File: config.mk
export PLATFORM = asap7
export DESIGN_NAME = sram_rw_port_ctrl_flat
export DESIGN_NICKNAME = d
export VERILOG_FILES = /design/src/rtl/sram_rw_port_ctrl_if.sv /design/src/rtl/sram_rw_port_ctrl.sv /design/src/flat_wrapper.sv
export SDC_FILE = /design/constraint.sdc
export NUM_CORES = 1
export LEC_CHECK = 0
export BUFFER_PORTS_ARGS = -buffer_cell BUFx2_ASAP7_75t_R
export CAP_MARGIN = 25
export CORE_MARGIN = 2
export CORE_UTILIZATION = 50
export CORNER = WC
export CTS_CLUSTER_SIZE = 12
export DETAILED_ROUTE_END_ITERATION = 10
export GPL_TIMING_DRIVEN = 0
export PLACE_DENSITY = 0.82
export SLEW_MARGIN = 30
export SYNTH_ARGS = -nofsm -noshare
export SYNTH_HDL_FRONTEND = slang
export SYNTH_SLANG_ARGS = --single-unit
File: constraint.sdc
# times in ps, capacitances in fF
create_clock -name clock -period 570 [get_ports clock]
set_clock_uncertainty 15 [all_clocks]
set_input_delay 114 -clock clock [delete_from_list [all_inputs] [get_ports clock]]
set_output_delay 114 -clock clock [all_outputs]
set_load 5 [all_outputs]
File: src/rtl/sram_rw_port_ctrl_if.sv
// Request/response bundle between a requester (cache/queue logic) and
// sram_rw_port_ctrl: a write channel, a read channel and a read-response
// channel, each with a valid/ready handshake.
interface sram_rw_port_ctrl_if #(
  parameter int ADDR_W = 12,
  parameter int DATA_W = 64
);
  logic              wr_valid;
  logic              wr_ready;
  logic [ADDR_W-1:0] wr_addr;
  logic [DATA_W-1:0] wr_data;
  logic              rd_valid;
  logic              rd_ready;
  logic [ADDR_W-1:0] rd_addr;
  logic              rsp_valid;
  logic              rsp_ready;
  logic [DATA_W-1:0] rsp_data;

  modport master (
    output wr_valid, wr_addr, wr_data, rd_valid, rd_addr, rsp_ready,
    input  wr_ready, rd_ready, rsp_valid, rsp_data
  );

  modport slave (
    input  wr_valid, wr_addr, wr_data, rd_valid, rd_addr, rsp_ready,
    output wr_ready, rd_ready, rsp_valid, rsp_data
  );
endinterface

File: src/rtl/sram_rw_port_ctrl.sv
// sram_rw_port_ctrl: merges independent write and read request channels onto
// the single RW port of an RW0-style SRAM macro and returns read data through
// a small response FIFO with valid/ready backpressure.
// Read data is captured exactly one cycle after issue; a read is only issued
// when a FIFO slot is guaranteed, so the FIFO can never overflow.
// Optional macro SRAM_CTRL_INIT_EN: after reset, sweep the whole SRAM writing
// zero, one address per cycle, before accepting requests.
module sram_rw_port_ctrl #(
  parameter int ADDR_W    = 12,
  parameter int DATA_W    = 64,
  parameter int RSP_DEPTH = 2
) (
  input  logic               clock,
  input  logic               reset_n,
  sram_rw_port_ctrl_if.slave bus,
  output logic               init_done,
  output logic               sram_en,
  output logic               sram_wmode,
  output logic [ADDR_W-1:0]  sram_addr,
  output logic [DATA_W-1:0]  sram_wdata,
  input  logic [DATA_W-1:0]  sram_rdata
);

  localparam int PTR_W = (RSP_DEPTH > 1) ? $clog2(RSP_DEPTH) : 1;
  localparam int CNT_W = $clog2(RSP_DEPTH + 1);
  localparam int OCC_W = CNT_W + 1;
  localparam logic [PTR_W-1:0] PTR_LAST = PTR_W'(RSP_DEPTH - 1);

  // Which channel won the most recent tie; the other one wins the next tie.
  typedef enum logic { RR_WRITE = 1'b0, RR_READ = 1'b1 } rr_e;

  logic              init_write;
  logic [ADDR_W-1:0] init_addr;

`ifdef SRAM_CTRL_INIT_EN
  // Reset parks the sweep at its first address, so the first cycle after
  // reset release already writes address 0.
  typedef enum logic { S_INIT = 1'b0, S_DONE = 1'b1 } init_state_e;

  init_state_e       state_q, state_d;
  logic [ADDR_W-1:0] init_addr_q, init_addr_d;

  // Init sweep state register; a reset mid-sweep restarts at address 0.
  always_ff @(posedge clock) begin
    // NOTE: sequential state uses non-blocking assignments so every register
    // samples the pre-edge values regardless of block ordering.
    if (!reset_n) begin
      state_q     <= S_INIT;
      init_addr_q <= '0;
    end else begin
      state_q     <= state_d;
      init_addr_q <= init_addr_d;
    end
  end

  // Init sweep next state: one zero write per cycle up to the last address.
  always_comb begin
    state_d     = state_q;
    init_addr_d = init_addr_q;
    if (state_q == S_INIT) begin
      init_addr_d = init_addr_q + ADDR_W'(1);
      if (&init_addr_q) state_d = S_DONE;
    end
  end

  assign init_write = reset_n && (state_q == S_INIT);
  assign init_done  = reset_n && (state_q == S_DONE);
  assign init_addr  = init_addr_q;
`else
  assign init_write = 1'b0;
  assign init_done  = reset_n;
  assign init_addr  = '0;
`endif

  rr_e               rr_last_q;
  logic              inflight_q;
  logic [CNT_W-1:0]  count_q;
  logic [PTR_W-1:0]  wr_ptr_q, rd_ptr_q, rd_ptr_prev;
  logic [DATA_W-1:0] rsp_mem [RSP_DEPTH];

  logic             active, push, pop, rd_ok, tie, wr_win, rd_win;
  logic [OCC_W-1:0] occupancy;

  function automatic logic [PTR_W-1:0] ptr_inc(input logic [PTR_W-1:0] p);
    return (p == PTR_LAST) ? '0 : p + PTR_W'(1);
  endfunction

  // init_done already folds in reset_n, so nothing is granted in reset.
  assign active = init_done;
  assign push   = inflight_q;
  assign pop    = bus.rsp_valid && bus.rsp_ready;

  // Slots already committed (queued + in flight) minus the one leaving now.
  assign occupancy = OCC_W'(count_q) + OCC_W'(inflight_q) - OCC_W'(pop);
  assign rd_ok     = occupancy < OCC_W'(RSP_DEPTH);

  // Arbitration: single grant per cycle, round-robin only on a real tie.
  always_comb begin
    // NOTE: every combinational output gets a default first so no path
    // leaves it unassigned and no latch is inferred.
    tie    = 1'b0;
    wr_win = 1'b0;
    rd_win = 1'b0;
    if (active) begin
      tie = bus.wr_valid && bus.rd_valid && rd_ok;
      if (tie) begin
        if (rr_last_q == RR_READ) wr_win = 1'b1;
        else                      rd_win = 1'b1;
      end else if (bus.wr_valid) begin
        wr_win = 1'b1;
      end else if (bus.rd_valid && rd_ok) begin
        rd_win = 1'b1;
      end
    end
  end

  assign bus.wr_ready = active && !rd_win;
  assign bus.rd_ready = active && rd_ok && !wr_win;

  // SRAM port driven straight from the accepted request (or the init sweep).
  always_comb begin
    sram_en    = 1'b0;
    sram_wmode = 1'b0;
    sram_addr  = '0;
    sram_wdata = '0;
    if (init_write) begin
      sram_en    = 1'b1;
      sram_wmode = 1'b1;
      sram_addr  = init_addr;
    end else if (wr_win) begin
      sram_en    = 1'b1;
      sram_wmode = 1'b1;
      sram_addr  = bus.wr_addr;
      sram_wdata = bus.wr_data;
    end else if (rd_win) begin
      sram_en    = 1'b1;
      sram_addr  = bus.rd_addr;
    end
  end

  // Control state: tie tracking, in-flight read flag, FIFO pointers/count.
  always_ff @(posedge clock) begin
    if (!reset_n) begin
      rr_last_q  <= RR_READ;
      inflight_q <= 1'b0;
      count_q    <= '0;
      wr_ptr_q   <= '0;
      rd_ptr_q   <= '0;
    end else begin
      if (tie) rr_last_q <= wr_win ? RR_WRITE : RR_READ;
      inflight_q <= rd_win;
      if (push) wr_ptr_q <= ptr_inc(wr_ptr_q);
      if (pop)  rd_ptr_q <= ptr_inc(rd_ptr_q);
      count_q <= count_q + CNT_W'(push) - CNT_W'(pop);
    end
  end

  // Response storage: sram_rdata is sampled only in the cycle after a read.
  always_ff @(posedge clock) begin
    // NOTE: the data array is deliberately not reset; the count and pointers
    // decide what is valid, and resetting storage only costs logic.
    if (reset_n && push) rsp_mem[wr_ptr_q] <= sram_rdata;
  end

  // When empty the output keeps showing the entry most recently at the head.
  assign rd_ptr_prev   = (rd_ptr_q == '0) ? PTR_LAST : rd_ptr_q - PTR_W'(1);
  assign bus.rsp_valid = (count_q != '0);
  assign bus.rsp_data  = (count_q == '0) ? rsp_mem[rd_ptr_prev] : rsp_mem[rd_ptr_q];

endmodule

File: src/flat_wrapper.sv
// flat-port wrapper written by rule: the top's interface ports become plain ports
module sram_rw_port_ctrl_flat 
#(
  parameter int ADDR_W    = 12,
  parameter int DATA_W    = 64,
  parameter int RSP_DEPTH = 2
)
  (clock, reset_n, init_done, sram_en, sram_wmode, sram_addr, sram_wdata, sram_rdata, bus_wr_valid, bus_wr_addr, bus_wr_data, bus_rd_valid, bus_rd_addr, bus_rsp_ready, bus_wr_ready, bus_rd_ready, bus_rsp_valid, bus_rsp_data);
  sram_rw_port_ctrl_if #(.ADDR_W(ADDR_W), .DATA_W(DATA_W)) bus_i ();
  input  logic clock;
  input  logic reset_n;
  output logic init_done;
  output logic sram_en;
  output logic sram_wmode;
  output logic [ADDR_W-1:0] sram_addr;
  output logic [DATA_W-1:0] sram_wdata;
  input  logic [DATA_W-1:0] sram_rdata;
  input wire logic [$bits(bus_i.wr_valid)-1:0] bus_wr_valid;
  input wire logic [$bits(bus_i.wr_addr)-1:0] bus_wr_addr;
  input wire logic [$bits(bus_i.wr_data)-1:0] bus_wr_data;
  input wire logic [$bits(bus_i.rd_valid)-1:0] bus_rd_valid;
  input wire logic [$bits(bus_i.rd_addr)-1:0] bus_rd_addr;
  input wire logic [$bits(bus_i.rsp_ready)-1:0] bus_rsp_ready;
  output wire logic [$bits(bus_i.wr_ready)-1:0] bus_wr_ready;
  output wire logic [$bits(bus_i.rd_ready)-1:0] bus_rd_ready;
  output wire logic [$bits(bus_i.rsp_valid)-1:0] bus_rsp_valid;
  output wire logic [$bits(bus_i.rsp_data)-1:0] bus_rsp_data;
  assign bus_i.wr_valid = bus_wr_valid;
  assign bus_i.wr_addr = bus_wr_addr;
  assign bus_i.wr_data = bus_wr_data;
  assign bus_i.rd_valid = bus_rd_valid;
  assign bus_i.rd_addr = bus_rd_addr;
  assign bus_i.rsp_ready = bus_rsp_ready;
  assign bus_wr_ready = bus_i.wr_ready;
  assign bus_rd_ready = bus_i.rd_ready;
  assign bus_rsp_valid = bus_i.rsp_valid;
  assign bus_rsp_data = bus_i.rsp_data;
  sram_rw_port_ctrl #(.ADDR_W(ADDR_W), .DATA_W(DATA_W), .RSP_DEPTH(RSP_DEPTH)) u_core (.clock(clock), .reset_n(reset_n), .bus(bus_i), .init_done(init_done), .sram_en(sram_en), .sram_wmode(sram_wmode), .sram_addr(sram_addr), .sram_wdata(sram_wdata), .sram_rdata(sram_rdata));
endmodule
### Word level (Yosys, flattened, before mapping)

Memories as Yosys holds them, arrays and structs flattened. A register that Yosys moved wholly into a read port is not among the register bits.
Cells that the tools add are included.

| storage, ports and cells | value |
|---|---|
| output and inout bits | 146 |
| RAM bits | 128 |
| flip-flop bits (word level) | 6 |
| memories | 1 |
| word-level logic and storage cells | 51 |

| cells by class | value |
|---|---|
| $add $sub $neg | 7 |
| mux-type cells | 25 |
| $lt $le $gt $ge | 1 |
| reductions and logical operators | 12 |

Memory list:

| name | words | bits a word | rd ports | clocked after Yosys merged registers in | wr ports | RTL line | text |
|---|---|---|---|---|---|---|---|
| u_core.rsp_mem | 2 | 64 | 2 | 1 | 1 | sram_rw_port_ctrl.sv:79 | `logic [DATA_W-1:0] rsp_mem [RSP_DEPTH];` |

Operators with widths:

| kind | number |
|---|---|
| 2-to-1 mux 64 bit | 2 |
| 2-to-1 mux 12 bit | 2 |
| 2-to-1 mux 1 bit | 21 |
| logical AND 1 bit | 8 |
| adder 2 x 1 -> 3 bit | 1 |
| less-than comparator 3 x 2 -> 1 bit (second input constant) | 1 |
| subtractor 3 x 1 -> 3 bit | 1 |
| adder 1 bit (second input constant) | 2 |
| adder 2 x 1 -> 2 bit | 1 |
| logical NOT 1 bit | 2 |
| logical NOT 2 bit | 1 |
| nonzero test 2 bit | 1 |
| subtractor 2 x 1 -> 2 bit | 1 |
| subtractor 1 bit (second input constant) | 1 |

### Longest topological paths before layout

Gate-level depths: netlist of run 1.

| depth | value |
|---|---|
| depth after elaboration | 11 |
| mapped depth | 6 |
| gate-level depth less buffers | 4 |

### Worst setup path after synthesis of run 1

OpenSTA, ideal clock, no wires.

| timing path | value |
|---|---|
| path kind | register to output |
| start point | reg u_core.count_q[0] |
| end point | out bus_rsp_data[0] |
| stages on the path, launching flop included | 7 |
| path buffers | 2 |
| path slack | 73.6 ps |
| required time | 441.0 ps |
| data arrival time | 367.4 ps |
| cells stage by stage | DFFHQNx1 > NAND2x2 > NAND2x1 > BUFx2 > BUFx2 > AND3x1 > AOI21x1 |

| on the way | value |
|---|---|
| word-level cells in the longest chain between the ends | 2 |

RTL lines:

| what | RTL line | text |
|---|---|---|
| start, declared | sram_rw_port_ctrl.sv:77 | `logic [CNT_W-1:0] count_q;` |
| start signal, assigned | sram_rw_port_ctrl.sv:154 | `count_q <= count_q + CNT_W'(push) - CNT_W'(pop);` |
| logical NOT 2 bit | sram_rw_port_ctrl.sv:168 | `assign bus.rsp_data = (count_q == '0) ? rsp_mem[rd_ptr_prev] : rsp_mem[rd_ptr_q];` |
| 2-to-1 mux 64 bit | sram_rw_port_ctrl.sv:168 |  |
| end, declared | flat_wrapper.sv:27 | `output wire logic [$bits(bus_i.rsp_data)-1:0] bus_rsp_data;` |

Every way passes these cells.

### Worst setup path in the final report of run 1

| timing path | value |
|---|---|
| start point | reg u_core.count_q[0] |
| end point | out sram_addr[10] |

| on the way | value |
|---|---|
| word-level cells in the longest chain between the ends | 11 |

RTL lines:

| what | RTL line | text |
|---|---|---|
| branches (longest 2 deep; another with adder 2 x 1 -> 3 bit) | n/a |  |
| subtractor 3 x 1 -> 3 bit * | sram_rw_port_ctrl.sv:94 | `assign occupancy = OCC_W'(count_q) + OCC_W'(inflight_q) - OCC_W'(pop);` |
| less-than comparator 3 x 2 -> 1 bit * | sram_rw_port_ctrl.sv:95 | `assign rd_ok = occupancy < OCC_W'(RSP_DEPTH);` |
| logical AND 1 bit | sram_rw_port_ctrl.sv:111 | `end else if (bus.rd_valid && rd_ok) begin` |
| 2-to-1 mux 1 bit | sram_rw_port_ctrl.sv:111 |  |
| 2-to-1 mux 1 bit | sram_rw_port_ctrl.sv:109 | `end else if (bus.wr_valid) begin` |
| 2-to-1 mux 1 bit | sram_rw_port_ctrl.sv:106 | `if (tie) begin` |
| 2-to-1 mux 1 bit | sram_rw_port_ctrl.sv:104 | `if (active) begin` |
| 2-to-1 mux 12 bit | sram_rw_port_ctrl.sv:135 | `end else if (rd_win) begin` |
| 2-to-1 mux 12 bit * | sram_rw_port_ctrl.sv:130 | `end else if (wr_win) begin` |
| end, declared | flat_wrapper.sv:15 | `output logic [ADDR_W-1:0] sram_addr;` |

Mark *: on every way between the ends.

==> results.json, run 1 <==
{
  "status": "complete, but fails checks",
  "violations": "setup timing",
  "worst-path-max-fanout": 7,
  "ys_seq_elements": 135,
  "numCtsBuffers": 17,
  "crit_required_ps": 441,
  "finalInstanceArea_um2": 139,
  "ys_types": 22,
  "rsz0062_at_grt": "true",
  "path_cells": "OA21x2 -> OA21x2 -> AOI211x1 -> BUFx3 -> BUFx6f -> AO22x2 -> BUFx6f",
  "r2r_setup_slack_ps": 152,
  "io_pins": 303,
  "grt_pass1_wl_um": 4300,
  "critPathBufInv": 3,
  "initial_utilization_pct": 51.6,
  "die_area_um2": 309,
  "syn-cell-area_um2": 92.1,
  "clk_pin_slew_worst_paths_ps": 23,
  "cts_sinks": 135,
  "grt_overflow": 0,
  "crit_family": "compound AO/OA/AOI/OAI gates",
  "place_area_um2": 117,
  "num_vias": 8077,
  "synth_warnings": 1,
  "worst_slack_ps": -79.1,
  "maxSlewViolCount": 0,
  "syn_avg_cell_area_um2": 0.133,
  "insertion_delay_ps": 121,
  "io_buffers": 301,
  "core_area_um2": 179,
  "wl_m4_um": 523,
  "ir_worst_vdd_mv": 2.79,
  "end_kind": "primary output",
  "rr_endpoint": "u_core.rsp_mem[0][50]",
  "place_ws_ps": -23.2,
  "tightestPinTransition_ps": 96.2,
  "cpMaxStageDelayCell": "DFFHQNx1",
  "place_inst": 1093,
  "cpPeakStageDelay_ps": 101,
  "worstPathArrival_ps": 520,
  "setup_viol": 144,
  "hold_end": "u_core.rsp_mem[0][6]",
  "ctsHoldBuffers": 0,
  "synthCells": 694,
  "seq_area_frac_synth_pct": 42.7,
  "p_leak_nw": 2160,
  "grt_use_total_pct": 11.2,
  "cts_buffer_depth": 2,
  "die_w_um": 17.6,
  "hold_start": "sram_rdata[6]",
  "relSlewSlack_pct": 69.9,
  "viasPerCell": 6.95,
  "m2_length_um": 959,
  "avgRoutedWirePerCell_um": 2.68,
  "cts_tree": "done",
  "die_h_um": 17.6,
  "grt_start_max_net_pins": 17,
  "period_share_pct": 114,
  "gp_congestion": 0.618,
  "hpwlAfterDp_um": 2190,
  "wl_um": 3110,
  "hold_viol": 0,
  "startpoint_type": "register",
  "antenna_left": 0,
  "htree_levels": 4,
  "synth_nets": 851,
  "area_growth_pct": 50.9,
  "drtPass1Iterations": 4,
  "rows": 49,
  "whs_path_depth": 2,
  "power_density_mw_per_mm2": 7100,
  "cp-startpoint": "u_core.count_q[0]",
  "grt_pass1_vias": 7632,
  "drive_gt1_share_pct": 50.0,
  "wl_m3_um": 1360,
  "max_freq_mhz": 1540,
  "hold_path_class": "in -> reg",
  "r2r_start": "u_core.inflight_q",
  "rr_worst_depth": 6,
  "fin_crit_ps": 649,
  "route.detailed.drc": 0,
  "nets": 1209,
  "dr.first_iter.drc_count": 120,
  "maxCapViolCount": 0,
  "clockRootBuffer": "BUFx4",
  "antennaDiodeCount": 0,
  "stdcell_count": 1162,
  "path_class": "reg -> out"
}
## cells by family after synthesis
| family | share of synthesized area, % |
|---|---|
| AND/OR/NAND/NOR | 27.5 |
| AO/OA/AOI/OAI | 23.5 |
| flip-flops | 42.7 |
| buffers and inverters | 5.65 |
| XOR/XNOR | 0.522 |
## synthesized netlist by cell type
| library cell | number | share of area, % |
|---|---|---|
| DFFHQNx1 | 135 | 43 |
| AND2x2 | 49 | 4.7 |
| BUFx2 | 46 | 3.6 |
| OA211x2 | 2 | 0.25 |
| AOI21x1 | 65 | 8.2 |
| BUFx3 | 11 | 1.0 |
| AO22x2 | 12 | 1.9 |
| NOR2x1 | 127 | 12 |
| NAND2x1 | 4 | 0.38 |
| OR3x1 | 2 | 0.19 |
| BUFx12f | 2 | 0.57 |
| BUFx6f | 1 | 0.16 |
| OA21x2 | 8 | 0.89 |
| OR2x2 | 4 | 0.38 |
| XNOR2x2 | 2 | 0.35 |
| INVx1 | 5 | 0.24 |
| AO21x1 | 127 | 12 |
| AND3x1 | 69 | 6.6 |
| NAND2x2 | 2 | 0.32 |
| AOI211x1 | 1 | 0.19 |
| AND2x4 | 19 | 3.0 |
| XOR2x2 | 1 | 0.17 |
## worst max-delay path by stage
stage	end	slack, ps	depth (start not counted)
after global placement	sram_wdata[45]	-20	8
final	sram_addr[10]	-79	7
after CTS	sram_wdata[45]	-62	8
after global routing	sram_addr[10]	-94	7
after floorplan	bus_rsp_data[0]	74	6
after detailed placement	sram_wdata[45]	-23	8
## stage by stage
step / hold slack [ps] / power, mW / utilization [%] / TNS, ps
finish: 10.7 / 0.986 / 77.8 / -8102
global route: 3.49 / 1.01 / 77.8 / -10564
global placement: 87.9 / 0.711 / 65.4 / -718
floorplan: 85.0 / 0.629 / - / 0
detailed placement: 88.2 / 0.713 / 65.4 / -857
CTS: 8.01 / 0.978 / 75.6 / -6561
## what timing repair did
| item | in CTS | in global routing |
|---|---|---|
| hold endpoints to repair | 0 | 0 |
| pin swaps | 9 | 17 |
| setup buffers | 16 | 4 |
| setup endpoints to repair | 144 | 144 |
| cloned | 12 | 6 |
| resized for setup | 369 | 71 |
## layout make-up
cell class / instances / area (um^2)
Multi-Input combinational cell: 495 / 49.5
Tap cell: 98 / 2.86
Inverter: 5 / 0.219
Clock inverter: 7 / 0.816
Sequential cell: 135 / 39.4
Fill cell: 786 / 39.7
Clock buffer: 24 / 4.96
Buffer: 60 / 7.54
Timing Repair Buffer: 338 / 33.7
## metal layers
layer / up-vias / GRT usage [%] / part of all wire, %
M6: 0 / 0 / 0
M2: 4149 / 21.1 / 31
M4: 196 / 8.70 / 17
M5: 0 / 5.89 / 8.5
M3: 687 / 20.0 / 44
M7: - / 0 / 0
M1: 3045 / - / -
## layout by cell type (no fill, tap or decap), types with 3 or more instances in the layout
cell type and instances:
BUFx6f 90, BUFx3 94, BUFx12f 22, AND2x2 24
BUFx4f 4, NAND2x2 4, BUFx2 191, AND3x1 67
OA21x2 8, AO21x1 127, AND2x4 44, NAND2x1 3
NOR2x1 127, INVx3 4, AOI21x1 65, OR2x2 3
DFFHQNx1 135, INVx1 5, BUFx10 18, AO22x2 12
## state kept, by name, summed over array words and instances, names as in the netlist, named ones only
signal / count
u_core.rr_last_q: 1
u_core.inflight_q: 1
u_core.rd_ptr_q: 1
u_core.rsp_mem: 128
u_core.count_q: 2
u_core.wr_ptr_q: 1
## power by group
| group | total, mW | switching [mW] | leakage, nW | internal [mW] |
|---|---|---|---|---|
| Clock | 0.236 | 0.0897 | 112 | 0.147 |
| Combinational | 0.372 | 0.181 | 1620 | 0.190 |
| Sequential | 0.377 | 0.0480 | 425 | 0.329 |
(Power assumes the default switching activity.)
==> run 2, diff against run 1 <==
- RECOVER_POWER: unset -> 100
==> run 2 against run 1 <==
The flow still finishes with violations (setup timing); sequential share of layout area hardly changed; first-iteration DRC count up 1.7%; critical path depth stayed put.
==> results.json, run 2 (synthesis results as in run 1) <==
{
  "status": "complete, but fails checks",
  "violations": "setup timing",
  "grt_pass1_wl_um": 4300,
  "cpMaxStageDelayCell": "DFFHQNx1",
  "cts_buffer_depth": 2,
  "io_buffers": 301,
  "setup_viol": 144,
  "htree_levels": 4,
  "die_w_um": 17.6,
  "rows": 49,
  "initial_utilization_pct": 51.6,
  "gp_congestion": 0.618,
  "relSlewSlack_pct": 69.8,
  "maxCapViolCount": 0,
  "period_share_pct": 114,
  "drtPass1Iterations": 4,
  "crit_family": "compound AO/OA/AOI/OAI gates",
  "hold_path_class": "in -> reg",
  "grt_pass1_vias": 7632,
  "grt_use_total_pct": 11.2,
  "antenna_left": 0,
  "drive_gt1_share_pct": 50.0,
  "hpwlAfterDp_um": 2190,
  "worstPathArrival_ps": 521,
  "dr.first_iter.drc_count": 122,
  "grt_overflow": 0,
  "grt_start_max_net_pins": 17,
  "area_growth_pct": 50.7,
  "hold_viol": 0,
  "end_kind": "primary output",
  "path_class": "reg -> out",
  "core_area_um2": 179,
  "finalInstanceArea_um2": 139,
  "cts_sinks": 135,
  "power_density_mw_per_mm2": 7110,
  "numCtsBuffers": 17,
  "io_pins": 303,
  "top_register": "u_core.rsp_mem",
  "route.detailed.drc": 0,
  "rsz0062_at_grt": "true",
  "place_area_um2": 117,
  "wl_um": 3110,
  "critPathBufInv": 3,
  "fin_crit_ps": 650,
  "worst_slack_ps": -79.6,
  "cpPeakStageDelay_ps": 101,
  "viasPerCell": 6.92,
  "clk_pin_slew_worst_paths_ps": 23,
  "ir_worst_vdd_mv": 2.80,
  "place_ws_ps": -23.2,
  "insertion_delay_ps": 122,
  "clockRootBuffer": "BUFx4",
  "crit_required_ps": 441,
  "cts_tree": "done",
  "r2r_setup_slack_ps": 125,
  "maxSlewViolCount": 0,
  "die_h_um": 17.6,
  "startpoint_type": "register",
  "p_leak_nw": 2140,
  "nets": 1209,
  "avgRoutedWirePerCell_um": 2.68,
  "num_vias": 8036,
  "worst-path-max-fanout": 7,
  "die_area_um2": 309,
  "max_freq_mhz": 1540,
  "antennaDiodeCount": 0,
  "path_cells": "OA21x2 -> OA21x2 -> AOI211x1 -> BUFx3 -> BUFx6f -> AO22x2 -> BUFx6f",
  "tightestPinTransition_ps": 96.7,
  "mostFrequentLayoutCells": "199 x BUFx2, 135 x DFFHQNx1, 127 x AO21x1, 127 x NOR2x1, 89 x BUFx6f",
  "reg_top3": "u_core.rsp_mem (128), u_core.count_q (2)",
  "layout_commonest_cell": "BUFx2",
  "fin_total_pwr_mw": 0.986,
  "largest_register_ffs": 128
}
## run 2: where the power goes
group / internal (mW) / switching (mW)
Clock: 0.147 / 0.0896
Combinational: 0.190 / 0.181
Sequential: 0.329 / 0.0480
## run 2: cell type report
class	count	area, um^2
buffer	60	7.44
clock buffer	24	4.96
clock inverter	7	0.816
fill	793	39.9
inverter	5	0.219
multi-input combinational	495	49.5
sequential	135	39.4
tap	98	2.86
timing repair buffer	338	33.6
## run 2: routing by layer
metal	routed length [um]	global-route usage (%)
M5	265	5.89
M2	962	21.1
M3	1360	20.0
M7	0	0
M6	0	0
M4	520	8.70
## run 2: metrics by stage
stage / TNS, ps / utilization, % / cells / hold slack, ps
after floorplan: 0 / - / 694 / 85.0
after global placement: -718 / 65.4 / 1093 / 87.9
after global routing: -10578 / 77.7 / 1162 / 3.49
final: -8172 / 77.7 / 1162 / 10.4
after detailed placement: -857 / 65.4 / 1093 / 88.2
after CTS: -6561 / 75.6 / 1152 / 8.01
## run 2: final timing paths
check,from,to,depth (start not counted)
max,u_core.count_q[0],sram_addr[10],7
min,sram_rdata[6],u_core.rsp_mem[1][6],2
max reg2reg,u_core.inflight_q,u_core.rsp_mem[0][50],6
min reg2reg,u_core.rsp_mem[0][21],u_core.rsp_mem[0][21],2
## run 2: timing repair
item / CTS / global route
resized for setup: 369 / 71
setup buffers: 16 / 4
hold buffers: 0 / 0
pin swaps: 9 / 17
cloned: 12 / 6
endpoints found under the setup margin: 144 / 144
==> run 3, diff against run 2 <==
- CORE_UTILIZATION: 50 -> 45
- PLACE_DENSITY: 0.82 -> 0.78
- clock period: 570 -> 540 ps (I/O delays scaled with it)
==> run 3 against run 2 <==
The run still ends with setup timing unresolved; die area increased by 8.5%; final cell count rose by 5.5%; final area up 1.9%; critical path type unchanged.
==> results.json, run 3 (synthesis results as in run 1) <==
{
  "drtPass1Iterations": 3,
  "insertion_delay_ps": 122,
  "whs_ps": 16.2,
  "top_register": "u_core.rsp_mem",
  "critPathBufInv": 4,
  "worst_slack_ps": -92.3,
  "worstPathArrival_ps": 509,
  "fin_crit_ps": 632,
  "n_fill_cell": 935,
  "period_share_pct": 117,
  "p_leak_nw": 2090,
  "maxSlewViolCount": 0,
  "reg_top3": "u_core.rsp_mem (128), u_core.count_q (2)",
  "grt_use_total_pct": 9.97,
  "clk_pin_slew_worst_paths_ps": 24,
  "path_class": "reg -> out",
  "fin_util_pct": 70.9,
  "antenna_left": 0,
  "avgRoutedWirePerCell_um": 2.44,
  "clockRootBuffer": "BUFx4",
  "viasPerCell": 6.63,
  "power_density_mw_per_mm2": 7320,
  "die_w_um": 18.3,
  "maxCapViolCount": 0,
  "end_kind": "primary output",
  "drive_gt1_share_pct": 52.6,
  "area_growth_pct": 53.6,
  "r2r_setup_slack_ps": 116,
  "cts_sinks": 135,
  "antennaDiodeCount": 0,
  "hold_path_class": "in -> reg",
  "violations": "setup timing",
  "initial_utilization_pct": 46.2,
  "gp_congestion": 0.633,
  "path_cells": "BUFx3 -> NAND2x2 -> NAND2x2 -> BUFx6f -> BUFx6f -> AND3x1 -> AOI21x1 -> BUFx3",
  "grt_pass1_wl_um": 4200,
  "startpoint_type": "register",
  "core_area_um2": 199,
  "layout_commonest_cell": "BUFx2",
  "fin_total_pwr_mw": 1.04,
  "num_vias": 8126,
  "io_buffers": 301,
  "max_freq_mhz": 1580,
  "rsz0062_at_grt": "true",
  "setup_viol": 144,
  "tightestPinTransition_ps": 102,
  "rows": 52,
  "cpMaxStageDelayCell": "DFFHQNx1",
  "stdcell_count": 1226,
  "place_ws_ps": -43.8,
  "relSlewSlack_pct": 68.0,
  "die_h_um": 18.3,
  "grt_pass1_vias": 7551,
  "grt_overflow": 0,
  "hpwlAfterDp_um": 2190,
  "crit_required_ps": 417,
  "io_pins": 303,
  "worst-path-max-fanout": 10,
  "die_area_um2": 335,
  "largest_register_ffs": 128,
  "dr.first_iter.drc_count": 95,
  "hold_viol": 0,
  "cts_buffer_depth": 2,
  "nets": 1266,
  "mostFrequentLayoutCells": "250 x BUFx2, 135 x DFFHQNx1, 127 x AO21x1",
  "wl_um": 2990,
  "status": "complete, but fails checks",
  "numCtsBuffers": 17,
  "ir_worst_vdd_mv": 2.66,
  "place_inst": 1099,
  "route.detailed.drc": 0,
  "cpPeakStageDelay_ps": 99,
  "cts_tree": "done",
  "htree_levels": 4,
  "crit_family": "buffers and inverters",
  "grt_start_max_net_pins": 17
}
==> run 3: layout make-up <==
| type | count | area [um^2] | share of cell area, % |
|---|---|---|---|
| tap | 104 | 3.03 | 2.14 |
| clock buffer | 19 | 3.92 | 2.77 |
| inverter | 5 | 0.219 | 0.155 |
| timing repair buffer | 396 | 36.0 | 25.5 |
| multi-input combinational | 495 | 48.3 | 34.1 |
| clock inverter | 13 | 2.95 | 2.08 |
| sequential | 135 | 39.4 | 27.8 |
| buffer | 59 | 7.61 | 5.38 |
==> run 3: final timing paths <==
check / from / to / cells after the start
worst min register to register: u_core.rsp_mem[0][60] / u_core.rsp_mem[0][60] / 2
worst max register to register: u_core.inflight_q / u_core.rsp_mem[0][50] / 6
worst min-delay path: reset_n / u_core.count_q[1] / 2
worst max-delay path: u_core.count_q[0] / bus_rsp_data[16] / 8
==> run 3: what timing repair did <==
item,in CTS,in global routing
hold buffers,10,54
resized for setup,252,116
cloned,7,7
pin swaps,5,14
endpoints found under the setup margin,144,144
hold endpoints to repair,15,104
setup buffers,5,13
==> run 3: power by group <==
part	leakage, nW	internal (mW)	switching [mW]
combinational	1550	0.202	0.190
clock	108	0.134	0.111
sequential	425	0.347	0.0499
total	2090	0.682	0.351
==> run 3: metal layers <==
| metal | up-vias | global-route usage (%) | wire length, um |
|---|---|---|---|
| M3 | 639 | 17.9 | 1330 |
| M2 | 4160 | 17.4 | 934 |
| M6 | 0 | 0 | 0 |
| M1 | 3160 | - | - |
| M5 | 0 | 5.37 | 192 |
| M4 | 167 | 9.07 | 528 |
| M7 | - | 0 | 0 |
==> run 3: per-stage QoR <==
stage | TNS, ps | area, um^2
2_1_floorplan | 0 | 92.1
3_3_place_gp | -2585 | 117
3_5_place_dp | -2622 | 117
4_1_cts | -12287 | 132
5_1_grt | -14105 | 141
6_report | -11670 | 141
==> run 3: worst register-to-register path, stage delays in order, from the launching register on <==
cell and delay, ps:
DFFHQNx1 106, INVx1 41, AND3x1 44, BUFx3 37
BUFx3 52, BUFx2 65, AO21x1 42
